### src/rtl/i2c_apb_pkg.sv
// Shared definitions for the APB arbiter in front of the I2C master register block.
package i2c_apb_pkg;

  typedef enum logic [1:0] {
    ST_IDLE   = 2'd0,
    ST_SETUP  = 2'd1,
    ST_ACCESS = 2'd2,
    ST_DONE   = 2'd3
  } apb_state_e;

  // I2C master register map as seen by the requesters
  localparam logic [7:0] I2C_ADDR_PRER_LO = 8'h00;
  localparam logic [7:0] I2C_ADDR_PRER_HI = 8'h01;
  localparam logic [7:0] I2C_ADDR_CTR     = 8'h02;
  localparam logic [7:0] I2C_ADDR_TXR     = 8'h03;
  localparam logic [7:0] I2C_ADDR_CR      = 8'h04;
  localparam logic [7:0] I2C_ADDR_SR      = 8'h05;

endpackage

### src/rtl/i2c_rr_arbiter.sv
// Combinational round-robin picker: first set request at or above ptr_i, with wrap.
module i2c_rr_arbiter #(
  parameter int N     = 2,
  parameter int IDX_W = 1
) (
  input  logic [N-1:0]     req_i,
  input  logic [IDX_W-1:0] ptr_i,
  output logic [N-1:0]     gnt_o,
  output logic [IDX_W-1:0] idx_o,
  output logic             vld_o
);

  // Scan from the farthest offset down so the nearest request is assigned last and wins.
  always_comb begin
    gnt_o = '0;
    idx_o = '0;
    vld_o = 1'b0;
    for (int i = N - 1; i >= 0; i--) begin
      if (req_i[(int'(ptr_i) + i) % N]) begin
        gnt_o = '0;
        gnt_o[(int'(ptr_i) + i) % N] = 1'b1;
        idx_o = IDX_W'((int'(ptr_i) + i) % N);
        vld_o = 1'b1;
      end
    end
  end

endmodule

### src/rtl/i2c_apb_arbiter.sv
// APB master sharing the I2C register port between NUM_REQ requesters, one transfer per
// round-robin grant, with a PREADY timeout so a stalled slave cannot hang the bus.
module i2c_apb_arbiter
  import i2c_apb_pkg::*;
#(
  parameter int DATA_SIZE = 8,
  parameter int ADDR_SIZE = 8,
  parameter int NUM_REQ   = 2,
  parameter int TIMEOUT   = 255,
  parameter int TO_W      = 8
) (
  input  logic                           pclk_i,
  input  logic                           preset_i,
  input  logic [NUM_REQ-1:0]             req_i,
  input  logic [NUM_REQ*ADDR_SIZE-1:0]   addr_i,
  input  logic [NUM_REQ-1:0]             write_i,
  input  logic [NUM_REQ*DATA_SIZE-1:0]   wdata_i,
  output logic [NUM_REQ-1:0]             done_o,
  output logic                           err_o,
  output logic [DATA_SIZE-1:0]           rdata_o,
  output logic                           busy_o,
  output logic [ADDR_SIZE-1:0]           paddr_o,
  output logic                           pwrite_o,
  output logic                           psel_o,
  output logic                           penable_o,
  output logic [DATA_SIZE-1:0]           pwdata_o,
  input  logic [DATA_SIZE-1:0]           prdata_i,
  input  logic                           pready_i
);

  localparam int IDX_W = (NUM_REQ > 1) ? $clog2(NUM_REQ) : 1;

  apb_state_e           state_q, state_d;
  logic [IDX_W-1:0]     ptr_q, ptr_d, gidx_q, gidx_d;
  logic [NUM_REQ-1:0]   gnt_q, gnt_d, done_q, done_d;
  logic [TO_W-1:0]      cnt_q, cnt_d;
  logic [ADDR_SIZE-1:0] paddr_q, paddr_d;
  logic [DATA_SIZE-1:0] pwdata_q, pwdata_d, rdata_q, rdata_d;
  logic                 pwrite_q, pwrite_d, err_q, err_d;
  logic                 psel_q, psel_d, penable_q, penable_d;

  logic [NUM_REQ-1:0]   arb_gnt;
  logic [IDX_W-1:0]     arb_idx;
  logic                 arb_vld;

  i2c_rr_arbiter #(.N(NUM_REQ), .IDX_W(IDX_W)) u_rr (
    .req_i (req_i),
    .ptr_i (ptr_q),
    .gnt_o (arb_gnt),
    .idx_o (arb_idx),
    .vld_o (arb_vld)
  );

  always_comb begin
    state_d  = state_q;
    ptr_d    = ptr_q;
    gidx_d   = gidx_q;
    gnt_d    = gnt_q;
    cnt_d    = cnt_q;
    paddr_d  = paddr_q;
    pwrite_d = pwrite_q;
    pwdata_d = pwdata_q;
    rdata_d  = rdata_q;
    err_d    = err_q;
    done_d   = '0;
    case (state_q)
      ST_IDLE: begin
        if (arb_vld) begin
          gidx_d   = arb_idx;
          gnt_d    = arb_gnt;
          paddr_d  = addr_i[int'(arb_idx)*ADDR_SIZE +: ADDR_SIZE];
          pwrite_d = write_i[arb_idx];
          pwdata_d = wdata_i[int'(arb_idx)*DATA_SIZE +: DATA_SIZE];
          state_d  = ST_SETUP;
        end
      end
      ST_SETUP: state_d = ST_ACCESS;
      ST_ACCESS: begin
        // A PREADY arriving on the timeout cycle still completes the transfer normally.
        if (pready_i) begin
          rdata_d = pwrite_q ? '0 : prdata_i;
          err_d   = 1'b0;
          state_d = ST_DONE;
        end else begin
          cnt_d = cnt_q + 1'b1;
          if (TIMEOUT != 0 && cnt_d == TO_W'(TIMEOUT)) begin
            rdata_d = '0;
            err_d   = 1'b1;
            state_d = ST_DONE;
          end
        end
        if (state_d == ST_DONE) done_d = gnt_q;
      end
      ST_DONE: begin
        ptr_d   = (int'(gidx_q) == NUM_REQ - 1) ? '0 : gidx_q + 1'b1;
        cnt_d   = '0;
        state_d = ST_IDLE;
      end
      default: state_d = ST_IDLE;
    endcase
    // Strobes come straight from flops so they cannot glitch between states.
    psel_d    = (state_d == ST_SETUP) || (state_d == ST_ACCESS);
    penable_d = (state_d == ST_ACCESS);
  end

  always_ff @(posedge pclk_i or posedge preset_i) begin
    if (preset_i) begin
      state_q   <= ST_IDLE;
      ptr_q     <= '0;
      gidx_q    <= '0;
      gnt_q     <= '0;
      cnt_q     <= '0;
      paddr_q   <= '0;
      pwrite_q  <= 1'b0;
      pwdata_q  <= '0;
      rdata_q   <= '0;
      err_q     <= 1'b0;
      done_q    <= '0;
      psel_q    <= 1'b0;
      penable_q <= 1'b0;
    end else begin
      state_q   <= state_d;
      ptr_q     <= ptr_d;
      gidx_q    <= gidx_d;
      gnt_q     <= gnt_d;
      cnt_q     <= cnt_d;
      paddr_q   <= paddr_d;
      pwrite_q  <= pwrite_d;
      pwdata_q  <= pwdata_d;
      rdata_q   <= rdata_d;
      err_q     <= err_d;
      done_q    <= done_d;
      psel_q    <= psel_d;
      penable_q <= penable_d;
    end
  end

  assign done_o    = done_q;
  assign err_o     = err_q;
  assign rdata_o   = rdata_q;
  assign busy_o    = (state_q != ST_IDLE);
  assign paddr_o   = paddr_q;
  assign pwrite_o  = pwrite_q;
  assign psel_o    = psel_q;
  assign penable_o = penable_q;
  assign pwdata_o  = pwdata_q;

endmodule

### config.mk
export PLATFORM = ihp-sg13g2
export DESIGN_NAME = i2c_apb_arbiter
export DESIGN_NICKNAME = d
export VERILOG_FILES = /design/src/rtl/i2c_apb_pkg.sv /design/src/rtl/i2c_rr_arbiter.sv /design/src/rtl/i2c_apb_arbiter.sv
export SDC_FILE = /design/constraint.sdc
export NUM_CORES = 1
export LEC_CHECK = 0
export ABC_AREA = 1
export BUFFER_PORTS_ARGS = -buffer_cell sg13g2_buf_1
export CORE_MARGIN = 17
export CORE_UTILIZATION = 30
export CTS_BUF_LIST = sg13g2_buf_8 sg13g2_buf_16
export CTS_CLUSTER_DIAMETER = 50
export CTS_CLUSTER_SIZE = 7
export DETAILED_ROUTE_END_ITERATION = 10
export PLACE_DENSITY_LB_ADDON = 0.3
export SLEW_MARGIN = 30
export SYNTH_ARGS = -nofsm -noshare
export SYNTH_HDL_FRONTEND = slang
export SYNTH_HIERARCHICAL = 1
export SYNTH_SLANG_ARGS = --single-unit
### constraint.sdc
create_clock -name pclk_i -period 1.55 [get_ports pclk_i]
set_input_delay 0.0775 -clock pclk_i [delete_from_list [all_inputs] [get_ports pclk_i]]
set_output_delay 0.0775 -clock pclk_i [all_outputs]
set_load 0.05 [all_outputs]
# Word level (Yosys, flattened, before mapping)
# Index checks and enable logic that the tools add are counted.
[totals]
regBits = 44
inputBits = 47
out_inout_bits = 31
word_cells = 74
[op_classes]
add_sub_neg = 3
n_lt_le_gt_ge = 5
eq_ne = 8
n_shift = 2
muxes = 32
bitwise_logic = 1
n_reduce_logical = 10
[ops]
columns = ["operator", "n"]
rows = [
  ["8-bit two-way mux", 4],
  ["16-bit by 5-bit indexed part select with 8-bit output", 2],
  ["1-bit two-way mux", 16],
  ["2-bit two-way mux", 8],
  ["8-bit one-hot mux with 2 select lines", 1],
  ["8-bit by 1-bit adder with 8-bit output (second input constant)", 1],
  ["2-bit == test (second input constant)", 4],
  ["8-bit == test (second input constant)", 1],
  ["2-bit one-hot mux with 4 select lines", 1],
  ["2-bit AND reduction", 3],
  ["2-bit nonzero test", 3],
  ["2-bit by 1-bit == test with 1-bit output (second input constant)", 2],
  ["1-bit by 2-bit less-than comparator with 1-bit output (second input constant)", 2],
  ["2-bit by 3-bit less-than comparator with 1-bit output (second input constant)", 1],
  ["1-bit adder (second input constant)", 2],
  ["1-bit demux with 1-bit select", 2],
  ["2-bit by 1-bit >= comparator with 1-bit output (second input constant)", 1],
  ["1-bit logical AND", 2],
  ["2-bit logical NOT", 1],
  ["2-bit inequality test (second input constant)", 1],
  ["1-bit AND (first input constant)", 1],
  ["1-bit >= comparator (second input constant)", 1],
  ["1-bit logical OR", 1],
]

# Longest topological paths before layout
# Gate-level depths: netlist (run 1).
[depth]
word_depth = 11
depth_mapped = 9
ltp_nobuf = 9

# Hierarchy
# Netlist (run 1), hierarchy kept.
[by_module_without_submodules]
columns = ["module", "instances", "cells_per_inst", "area_per_inst_um2", "seq_area_each_um2"]
rows = [
  ["i2c_apb_arbiter", 1, 234, 3735.8, 2155.5],
  ["i2c_rr_arbiter", 1, 7, 76.2, 0.0],
]

# Worst setup path before layout (run 1)
# OpenSTA, ideal clock, no wires.
[synth_path]
path_type = "register to register"
startpoint = "reg state_q[0]"
endpoint = "reg paddr_q[0] (netlist: paddr_o[0])"
setup_time_ns = 0.124
t_arrival_ns = 0.953
t_required_ns = 1.426
setup_slack_ns = 0.473
stages_incl_launch_ff = 8
path_buffers = 2
synth_period_minus_slack_ns = 1.077
cell_sequence = "dfrbpq_1 > inv_1 > nand2_1 > nor2b_1 > buf_1 > buf_1 > nor2_1 > a21oi_1"
[synth_between]
elab_chain_cells = 2
[synth_lines]
columns = ["element", "line_no", "text"]
rows = [
  ["from (decl)", "i2c_apb_arbiter.sv:33", "apb_state_e state_q, state_d;"],
  ["from (signal assigned)", "i2c_apb_arbiter.sv:122", "state_q <= state_d;"],
  ["2-bit logical NOT", "i2c_apb_arbiter.sv:66", "case (state_q)"],
  ["2-bit AND reduction (no source line)", "n/a", ""],
  ["to (signal assigned)", "i2c_apb_arbiter.sv:127", "paddr_q <= paddr_d;"],
  ["to (decl)", "i2c_apb_arbiter.sv:37", "logic [ADDR_SIZE-1:0] paddr_q, paddr_d;"],
]
# Every way passes these cells.
# A chain may end at the register's enable or synchronous reset.

# Worst setup path after layout (run 1)
[layout_path]
startpoint = "reg state_q[1]"
endpoint = "reg rdata_q[0] (netlist: rdata_o[0])"
[layout_between]
elab_chain_cells = 2
[layout_lines]
columns = ["element", "line_no", "text"]
rows = [
  ["2-bit == test", "i2c_apb_arbiter.sv:66", ""],
  ["2-bit AND reduction (no source line)", "n/a", ""],
  ["to (signal assigned)", "i2c_apb_arbiter.sv:130", "rdata_q <= rdata_d;"],
  ["to (decl)", "i2c_apb_arbiter.sv:38", "logic [DATA_SIZE-1:0] pwdata_q, pwdata_d, rdata_q, rdata_d;"],
]
# Every way passes these cells.

==> metrics.txt, run 1 <==
GRT Metal2 Usage 11.4%; width of the die 147 um; critical path type reg -> reg; Worst-Skew Late Latency 0.17 ns; post-CTS resize count 0; fin crit share 77.7%; Metal3 GRT Util 8.84%; Final Max Tran Viols 0; number of fill cells 809; critical path data required time 1.61 ns; TritonCTS Buffers 9; initial antenna violation count 0; clk root buf buf_8; Power Total 4460 uW; Synth Cell Area 3810 sq um; total track usage about 5%; DR WL/cell around 22 um; CTS tree done; CP delay by family, top simple AND/OR/NAND/NOR gates; register area share after synthesis 56.5%; Pre-Repair DR Iteration Count 4; Clock power frac roughly 16%; core region area between 10000 and 15000 sq um; syn nets 288; area grow syn2layout 22.3%; CTS sink cnt 44; Sw Ratio 33.6%; Distinct cells, synth 23; Worst Skew around 0.0024 ns; Placer Congestion roughly 0.57; Final setup viols 0; Metal4 Use GR 0%; Min-Delay Path Class in -> reg; CP endpoint kind flop; P per Cell Area 957 nW/um^2; max-fanout violation count 0; tapcell count 0; DRC viols 0; cts hold-fix bufs 0; Critical Path AT 1.26 ns; YS warnings 4; Sequential Power Share approximately half; share of cells above drive strength 1 under 10%; vias per cell 5.21; post-route minimum period 1.20 ns; commonest non-fill, non-tap cell in the layout buf_1; Sum Neg Setup Slack 0 ns; VDD IR-drop max 27400 uV; Final Util 37.9%; Final ANT Viol Nets 0; IO Pins 78; H-Tree Depth 3; Fin. Hold Viols 0; Worst path most repeated cell nand2_1; pre-CTS setup slack 0.350 ns; unrepaired setup endpoints after global routing false; chain of cells forming the critical path inv_1, nor2_1, nand2_1, nor2_1, nor2b_1, nand2_2, nand2_2, buf_1, nand2_1, nand2_1; vias in the first global route 1919; critical path buffer and inverter count 2; Comb pwr share between 30 and 40%; Setup Fix Bufs, Post-CTS 0; Max Fclk 831 MHz; Most Used Layer, Global Route Metal2; grt total ovfl 0; dpl hpwl between 6000 and 7000 um; final wirelength around 7500 um; Die ar. 21500 sq um; DR vias approximately 1.8k; # rows 29; Slew HR 90.7%; 1st-iter DRT viols 44; run status complete, no violations; most frequent cells in the layout buf_1 (93), dfrbpq_1 (44), nand2_1 (33), nor2_1 (26), o21ai_1 (24); Port Buffer Count 77; Starting Density 31.0%; crit path max fanout 6; Leak 0.496 uW; clk slew on worst S/H paths ~0.03 ns; Slew @ Worst Pin 0.234 ns; Critical Path Max Stage Delay 0.21 ns; max cap viols 0; synthesized area per cell between 15 and 20 sq um; first-pass GRT wire length 11900 um; cell count after synthesis 241; crit path max-delay cell type dfrbpq_1; synthesis-stage register bit count 44; NetSw 1500 uW; number of antenna repair diodes 0; crit start category flop; Die Y 147 um; Post-layout nets 385; Clock Path Buffers 2; Worst Slack Setup Final 0.346 ns; largest net degree at the start of global routing 9; P_int 2960 uW
stage by stage:
stage               std cells  hold slack, ns  cell area (sq um)
finish                    340           0.121               4660
global route              340           0.105               4660
CTS                       340           0.107               4660
detailed placement        327           0.267               4430
global placement          327           0.268               4430
floorplan                 241           0.208               3810
state kept, by name (all words and copies together) (netlist names):
name / count
psel_o: 1
paddr_o: 8
pwdata_o: 8
gidx_q: 1
done_o: 2
err_o: 1
penable_o: 1
state_q: 2
cnt_q: 8
rdata_o: 8
ptr_q: 1
pwrite_o: 1
gnt_q: 2
kinds of logic after synthesis:
group	Yosys count	synth area share (%)
compound gates	48	11.8
simple gates	115	25.0
buf+inv	32	5.90
flops	44	56.5
xor+xnor	2	0.762
synth_stat cells, drive strengths merged:
library cell / instances / area, sq um
a21oi: 23 / 220
a22oi: 1 / 10.8
and2: 1 / 9.07
buf: 11 / 96.2
dfrbpq: 44 / 2160
inv: 21 / 129
nand2: 40 / 316
nand2b: 20 / 181
nand3: 11 / 99.8
nand4: 1 / 10.9
nor2: 27 / 200
nor2b: 11 / 99.8
nor3: 3 / 27.2
nor4: 1 / 10.9
o21ai: 24 / 218
xnor2: 1 / 14.5
xor2: 1 / 14.5
power groups by stage:
stage / logic (uW) / registers [uW] / clock network, uW
final: 1430 / 2310 / 720
after global routing: 1580 / 2360 / 782
after global placement: 1440 / 2320 / 0
after floorplan: 535 / 2830 / 0
after CTS: 1460 / 2320 / 732
after detailed placement: 1460 / 2320 / 0
worst reg2reg max path: stages (launching register included):
cell      delay (ns)
dfrbpq_1        0.21
inv_1           0.06
nor2_1          0.12
nand2_1         0.08
nor2_1          0.06
nor2b_1         0.12
nand2_2         0.11
nand2_2         0.08
buf_1           0.14
nand2_1         0.07
nand2_1         0.03
final cells by class:
class	count	area, sq um	share of cell area [%]
sequential	44	2160	46.2
multi-input combinational	165	1430	30.7
timing repair buffer	97	711	15.3
clock buffer	9	212	4.55
inverter	21	129	2.76
clock inverter	4	21.8	0.467
layer usage:
metal	routed length [um]	vias to the layer above
Metal4	4	0
Metal1	-	1008
Metal5	0	-
Metal3	3740	2
Metal2	3780	760
final timing paths:
| kind | from | end | slack [ns] | depth (start not counted) |
|---|---|---|---|---|
| setup / recovery | state_q[1] | rdata_o[0] | 0.35 | 10 |
| hold / removal | addr_i[9] | paddr_o[1] | 0.12 | 3 |
| setup reg to reg | state_q[1] | rdata_o[0] | 0.35 | 10 |
| hold reg to reg | gnt_q[0] | done_o[0] | 0.27 | 2 |
| max in group asynchronous | preset_i | cnt_q[1] | 0.92 | 4 |
| min in group asynchronous | preset_i | rdata_o[4] | 0.26 | 2 |
Power figures use the tool's default switching activity.
==> run 2, diff against run 1 <==
ABC_AREA = 0   (was 1)
clock period = 1 ns   (was 1.55 ns; I/O delays follow)
==> metrics.txt, run 2 <==
WL Metal2 3980 um (+5.3%); Metal4 Wirelength 37 um (+830%); DR vias 1791 (+1.2%); Top Metal Used Metal4; Critical Path Max Stage Delay 0.29 ns (+0.08 ns); Final setup viols 0 (unchanged); initial antenna violation count 0 (unchanged); Hold Path End rdata_o[4]; Die ar. 21700 sq um (+0.77%); setup slack, reg-to-reg 0.01 ns (-0.33 ns); Pre-Repair DR Iteration Count 4 (unchanged); worst setup path start cnt_q[0]; number of fill cells 787 (-2.7%); CP delay by family, top simple AND/OR/NAND/NOR gates; Final Max Tran Viols 0 (unchanged); unrepaired setup endpoints after global routing true; critical path type reg -> reg; Min-Delay Path Class in -> reg; core region area 12400 sq um (+0.43%); clk slew on worst S/H paths 0.03 ns (about the same); cell count after synthesis 220 (-8.7%); post-synth top area share 56.0% (-0.56 points); Sum Neg Setup Slack 0 ns (unchanged); YS warnings 4 (unchanged); top cells by area, synth dfrbpq_1 (56%), o21ai_1 (8.7%), a21oi_1 (4.9%); Cell Area, Placed 4510 sq um (+1.9%); Post-Layout Inst Area 4800 sq um (+3.0%); vias per cell 5.30 (+1.8%); Starting Density 31.1% (+0.18 points); first-pass GRT wire length 12000 um (+0.60%); DR WL/cell 22.7 um (+2.7%); Clock Path Buffers 2 (unchanged); critical path buffer and inverter count 2 (unchanged); dpl hpwl 6190 um (+0.22%); XOR/XNOR Fraction of Synth Area 1.13% (+0.37 points); Leak 0.496 uW (about the same); width of the die 147 um (+0.38%); clk root buf buf_8; crit path max fanout 4 (-2); final wirelength 7680 um (+2.1%); cts hold-fix bufs 0 (unchanged); fin crit share 98.5% (+21 points); critical path data required time 1.05 ns (-0.56 ns); syn nets 267 (-7.3%); IO Pins 78 (unchanged); H-Tree Depth 3 (unchanged); Fin. Hold Viols 0 (unchanged); Slew @ Worst Pin 0.247 ns (+0.0133 ns); Distinct cells, synth 27 (+17%); number of antenna repair diodes 0 (unchanged); tapcell count 0 (unchanged); crit start category flop; largest net degree at the start of global routing 9 (unchanged); max cap viols 0 (unchanged); crit path max-delay cell type or4_1; Placer Congestion 0.583 (+2.9%); run status complete, no violations; Synth area leader dfrbpq_1; DRC viols 0 (unchanged); post-route minimum period 0.985 ns (-0.218 ns); commonest non-fill, non-tap cell in the layout buf_1; post-synthesis mux area share 1.41% (+1.4 points); Final Util 38.8% (+0.95 points); synthesis-stage register bit count 44 (unchanged); Worst-Skew Late Latency 0.17 ns (about the same); register area share after synthesis 56.0% (-0.56 points); Die Y 147 um (+0.38%); Power Total 7090 uW (+59%); area grow syn2layout 24.6%; CTS sink cnt 44 (unchanged); max-fanout violation count 0 (unchanged); chain of cells forming the critical path buf_2, nand3b_1, or4_1, buf_1, nand3_1, o21ai_1; depth of the most critical reg-to-reg path 6 (-4); simple-gate share of the synthesized area 21.0% (-4.1 points); hold depth 3 (unchanged); CP endpoint kind flop; synthesized area per cell 17.5 sq um (+11%); 1st-iter DRT viols 48 (+9.1%); Max Fclk 1010 MHz (+22%); CTS tree done; largest family of logic cells by synthesized area simple AND/OR/NAND/NOR gates; total track usage 4.99% (-0.011 points); TritonCTS Buffers 9 (unchanged); most common cell in the netlist dfrbpq_1; Final ANT Viol Nets 0 (unchanged); critical register-to-register path startpoint cnt_q[0]; Critical Path AT 1.04 ns (-0.22 ns); most frequent cells in the layout buf_1 (109), dfrbpq_1 (43), o21ai_1 (37), nand2_1 (25), a21oi_1 (21); Post-layout nets 383 (-0.52%); Slew HR 90.1% (-0.53 points); Worst Skew 0.00210 ns (-0.000330 ns); VDD IR-drop max 10500 uV (-62%); Min-Delay Startpoint prdata_i[4]; Port Buffer Count 77 (unchanged); P per Cell Area 1480 nW/um^2 (+54%); synth cell count leaders dfrbpq_1 (44), o21ai_1 (37), nand2_1 (26); Main synth FF type dfrbpq_1; share of cells above drive strength 1 8.28% (+0.34 points); grt total ovfl 0 (unchanged); Reg2Reg Capture Point err_o; Synth Cell Area 3850 sq um (+1.0%); total length of routed Metal3 wires 3660 um (-2.0%); Compound-Gate Fraction of Synth Area 14.3% (+2.6 points); vias in the first global route 1935 (+0.83%); # rows 29 (unchanged)
-- run 2: cell count changes in the layout (fill, tap and decap cells not counted), sizes merged, moves of 3 or more --
cell / delta
and2: +5
buf: +23
inv: -16
mux2: +3
nand2: -13
nand2b: -10
nor2: -25
nor2b: +9
nor4: +3
o21ai: +13
-- run 2: cell type report --
type	count	area [sq um]	area share, %
multi-input cells	156	1460	30.5
clock buffers	9	212	4.42
clock inverters	4	21.8	0.454
repair buffers	120	916	19.1
flip-flops and latches	44	2160	45.0
inverters	5	29.0	0.605
-- run 2: repair_timing --
| item | in CTS | in global routing |
|---|---|---|
| setup buffers | 0 | 3 |
| setup endpoints to repair | 0 | 30 |
| resized for setup | 0 | 10 |
-- run 2: per-stage QoR --
| stage | hold WS [ns] | worst slack, ns | cells |
|---|---|---|---|
| 2_1_floorplan | 0.159 | 0.0773 | 220 |
| 3_3_place_gp | 0.224 | 0.0388 | 322 |
| 3_5_place_dp | 0.227 | 0.0116 | 322 |
| 4_1_cts | 0.0414 | 0.00794 | 335 |
| 5_1_grt | 0.0434 | -0.0361 | 338 |
| 6_report | 0.0502 | 0.0145 | 338 |
-- run 2: tightest hold or removal path, stage by stage --
cell and delay (ns):
buf_1 0.05, nand2b_1 0.04, o21ai_1 0.05
-- run 2: power by group --
group | total, uW | internal, uW | switching [uW]
logic | 2420 | 750 | 1670
registers | 3550 | 3330 | 219
clock network | 1120 | 673 | 447
-- run 2: how the worst max path moves through the flow --
| stage | end | depth (start not counted) |
|---|---|---|
| 3_3_place_gp | paddr_o[3] | 6 |
| 3_5_place_dp | rdata_o[0] | 6 |
| 2_1_floorplan | cnt_q[7] | 4 |
| 5_1_grt | rdata_o[5] | 6 |
| 4_1_cts | rdata_o[0] | 5 |
| 6_report | err_o | 6 |
-- run 2: cell families after synthesis --
group / Yosys count
xor+xnor: 3
compound gates: 60
simple gates: 90
flops: 44
mux: 3
buf+inv: 20
-- run 2: per-layer routing --
metal   global-route usage (%)  vias to the layer above
Metal1                       -                     1015
Metal2                    11.6                      766
Metal3                    8.70                       10
Metal4                       0                        0
Metal5                       0                        -
==> run 3, diff against run 2 <==
MAX_ROUTING_LAYER = Metal4   (was not set)
==> metrics.txt, run 3 (synthesis gave the netlist of run 2 again) <==
critical register-to-register path startpoint cnt_q[0]; crit start category flop; TritonCTS Buffers 9 (unchanged); Worst path depth 6 (unchanged); Clock Path Buffers 2 (unchanged); Critical Path Max Stage Delay 0.29 ns (about the same); core region area 12400 sq um (unchanged); clk root buf buf_8; CTS sink cnt 44 (unchanged); fin crit share 97.8% (-0.70 points); post-route minimum period 0.978 ns (-0.00701 ns); setup slack, reg-to-reg 0.02 ns (about the same); Final setup viols 0 (unchanged); Final Max Tran Viols 0 (unchanged); unrepaired setup endpoints after global routing true; CTS tree done; Min-Delay Path Class in -> reg; 1st-iter DRT viols 49 (+2.1%); area grow syn2layout 24.6% (unchanged); Sum Neg Setup Slack 0 ns (unchanged); critical path data required time 1.05 ns (about the same); DR WL/cell 22.7 um (about the same); Pre-Repair DR Iteration Count 4 (unchanged); number of fill cells 787 (unchanged); Worst Slack Setup Final 0.0215 ns (+0.00701 ns); pre-CTS setup slack 0.0116 ns (unchanged); critical path buffer and inverter count 2 (unchanged); vias in the first global route 1949 (+0.72%); crit path max-delay cell type or4_1; Worst Skew 0.00147 ns (-0.000633 ns); P per Cell Area 1480 nW/um^2 (about the same); Post-layout nets 383 (unchanged); IO Pins 78 (unchanged); Die Y 147 um (unchanged); max-fanout violation count 0 (unchanged); Critical Path AT 1.03 ns (about the same); clk slew on worst S/H paths 0.03 ns (about the same); crit path max fanout 4 (unchanged); depth of the most critical reg-to-reg path 6 (unchanged); VDD IR-drop max 10600 uV (+1.1%); Slew HR 90.4% (+0.23 points); number of antenna repair diodes 0 (unchanged); initial antenna violation count 0 (unchanged); Reg2Reg Capture Point err_o; Leak 0.496 uW (unchanged); chain of cells forming the critical path buf_2, nand3b_1, or4_1, buf_1, nand3_1, o21ai_1; DR vias 1799 (+0.45%); cts hold-fix bufs 0 (unchanged); run status complete, no violations; width of the die 147 um (unchanged); final wirelength 7680 um (about the same); CP endpoint kind flop; Fin. Hold Viols 0 (unchanged); CP Capture Point err_o; commonest non-fill, non-tap cell in the layout buf_1; Starting Density 31.1% (unchanged); first-pass GRT wire length 12000 um (+0.24%); Worst-Skew Late Latency 0.17 ns (about the same); critical path type reg -> reg; most frequent cells in the layout buf_1 (109), dfrbpq_1 (43), o21ai_1 (37), nand2_1 (25), a21oi_1 (21); largest net degree at the start of global routing 9 (unchanged); CP delay by family, top simple AND/OR/NAND/NOR gates; H-Tree Depth 3 (unchanged); Max Fclk 1020 MHz (+0.72%); tapcell count 0 (unchanged); Die ar. 21700 sq um (unchanged); Slew @ Worst Pin 0.241 ns (-0.00586 ns); Port Buffer Count 77 (unchanged); worst setup path start cnt_q[0]; Final ANT Viol Nets 0 (unchanged); grt total ovfl 0 (unchanged); total track usage 6.94% (+2.0 points); Placer Congestion 0.733 (+26%); dpl hpwl 6190 um (unchanged); # rows 29 (unchanged); share of cells above drive strength 1 8.28% (unchanged); Post-Layout Inst Area 4800 sq um (unchanged); DRC viols 0 (unchanged); vias per cell 5.32 (+0.45%); Cell Area, Placed 4510 sq um (unchanged); max cap viols 0 (unchanged)
[run 3: cell counts in the layout (fill, tap and decap cells not counted)]
No cell type changed its count.
[run 3: per-layer routing]
layer,vias up,routed length (um),track usage [%]
Metal5,-,0,-
Metal4,0,23,0
Metal3,10,3670,8.72
Metal2,774,3990,11.6
Metal1,1015,-,-
[run 3: per-stage QoR]
stage          instances  power (uW)  hold slack [ns]  utilization [%]
3_3_place_gp         322        5980            0.224             36.5
3_5_place_dp         322        6000            0.227             36.5
5_1_grt              338        7500           0.0434             38.8
6_report             338        7090           0.0497             38.8
4_1_cts              335        7140           0.0414             38.4
2_1_floorplan        220        5420            0.159                -
[run 3: area by class of cell]
class	count	area (sq um)	area share (%)
clock inverters	4	21.8	0.454
inverters	5	29.0	0.605
repair buffers	120	916	19.1
multi-input cells	156	1460	30.5
flip-flops and latches	44	2160	45.0
clock buffers	9	212	4.42
[run 3: how the worst min path moves through the flow]
stage                            from          to  cells after the start
after floorplan           prdata_i[0]  rdata_o[0]                      2
after global placement    prdata_i[0]  rdata_o[0]                      3
after detailed placement  prdata_i[4]  rdata_o[4]                      3
after CTS                 prdata_i[1]  rdata_o[1]                      3
after global routing      prdata_i[2]  rdata_o[2]                      3
final                     prdata_i[4]  rdata_o[4]                      3
[run 3: report_power, final]
group | switching (uW) | internal (uW)
Combinational | 1670 | 750
Sequential | 218 | 3330
Clock | 447 | 673
[run 3: worst reg2reg max path, delay by kind of cell, from the launching register on]
kind / cells / stage delay (ns)
simple gates: 3 / 0.43
flops: 1 / 0.19
buf+inv: 2 / 0.19
compound gates: 1 / 0.04
[run 3: what timing repair did]
action	4_1_cts	5_1_grt
setup endpoints to repair	0	30
gates resized for setup	0	10
setup buffers	0	3
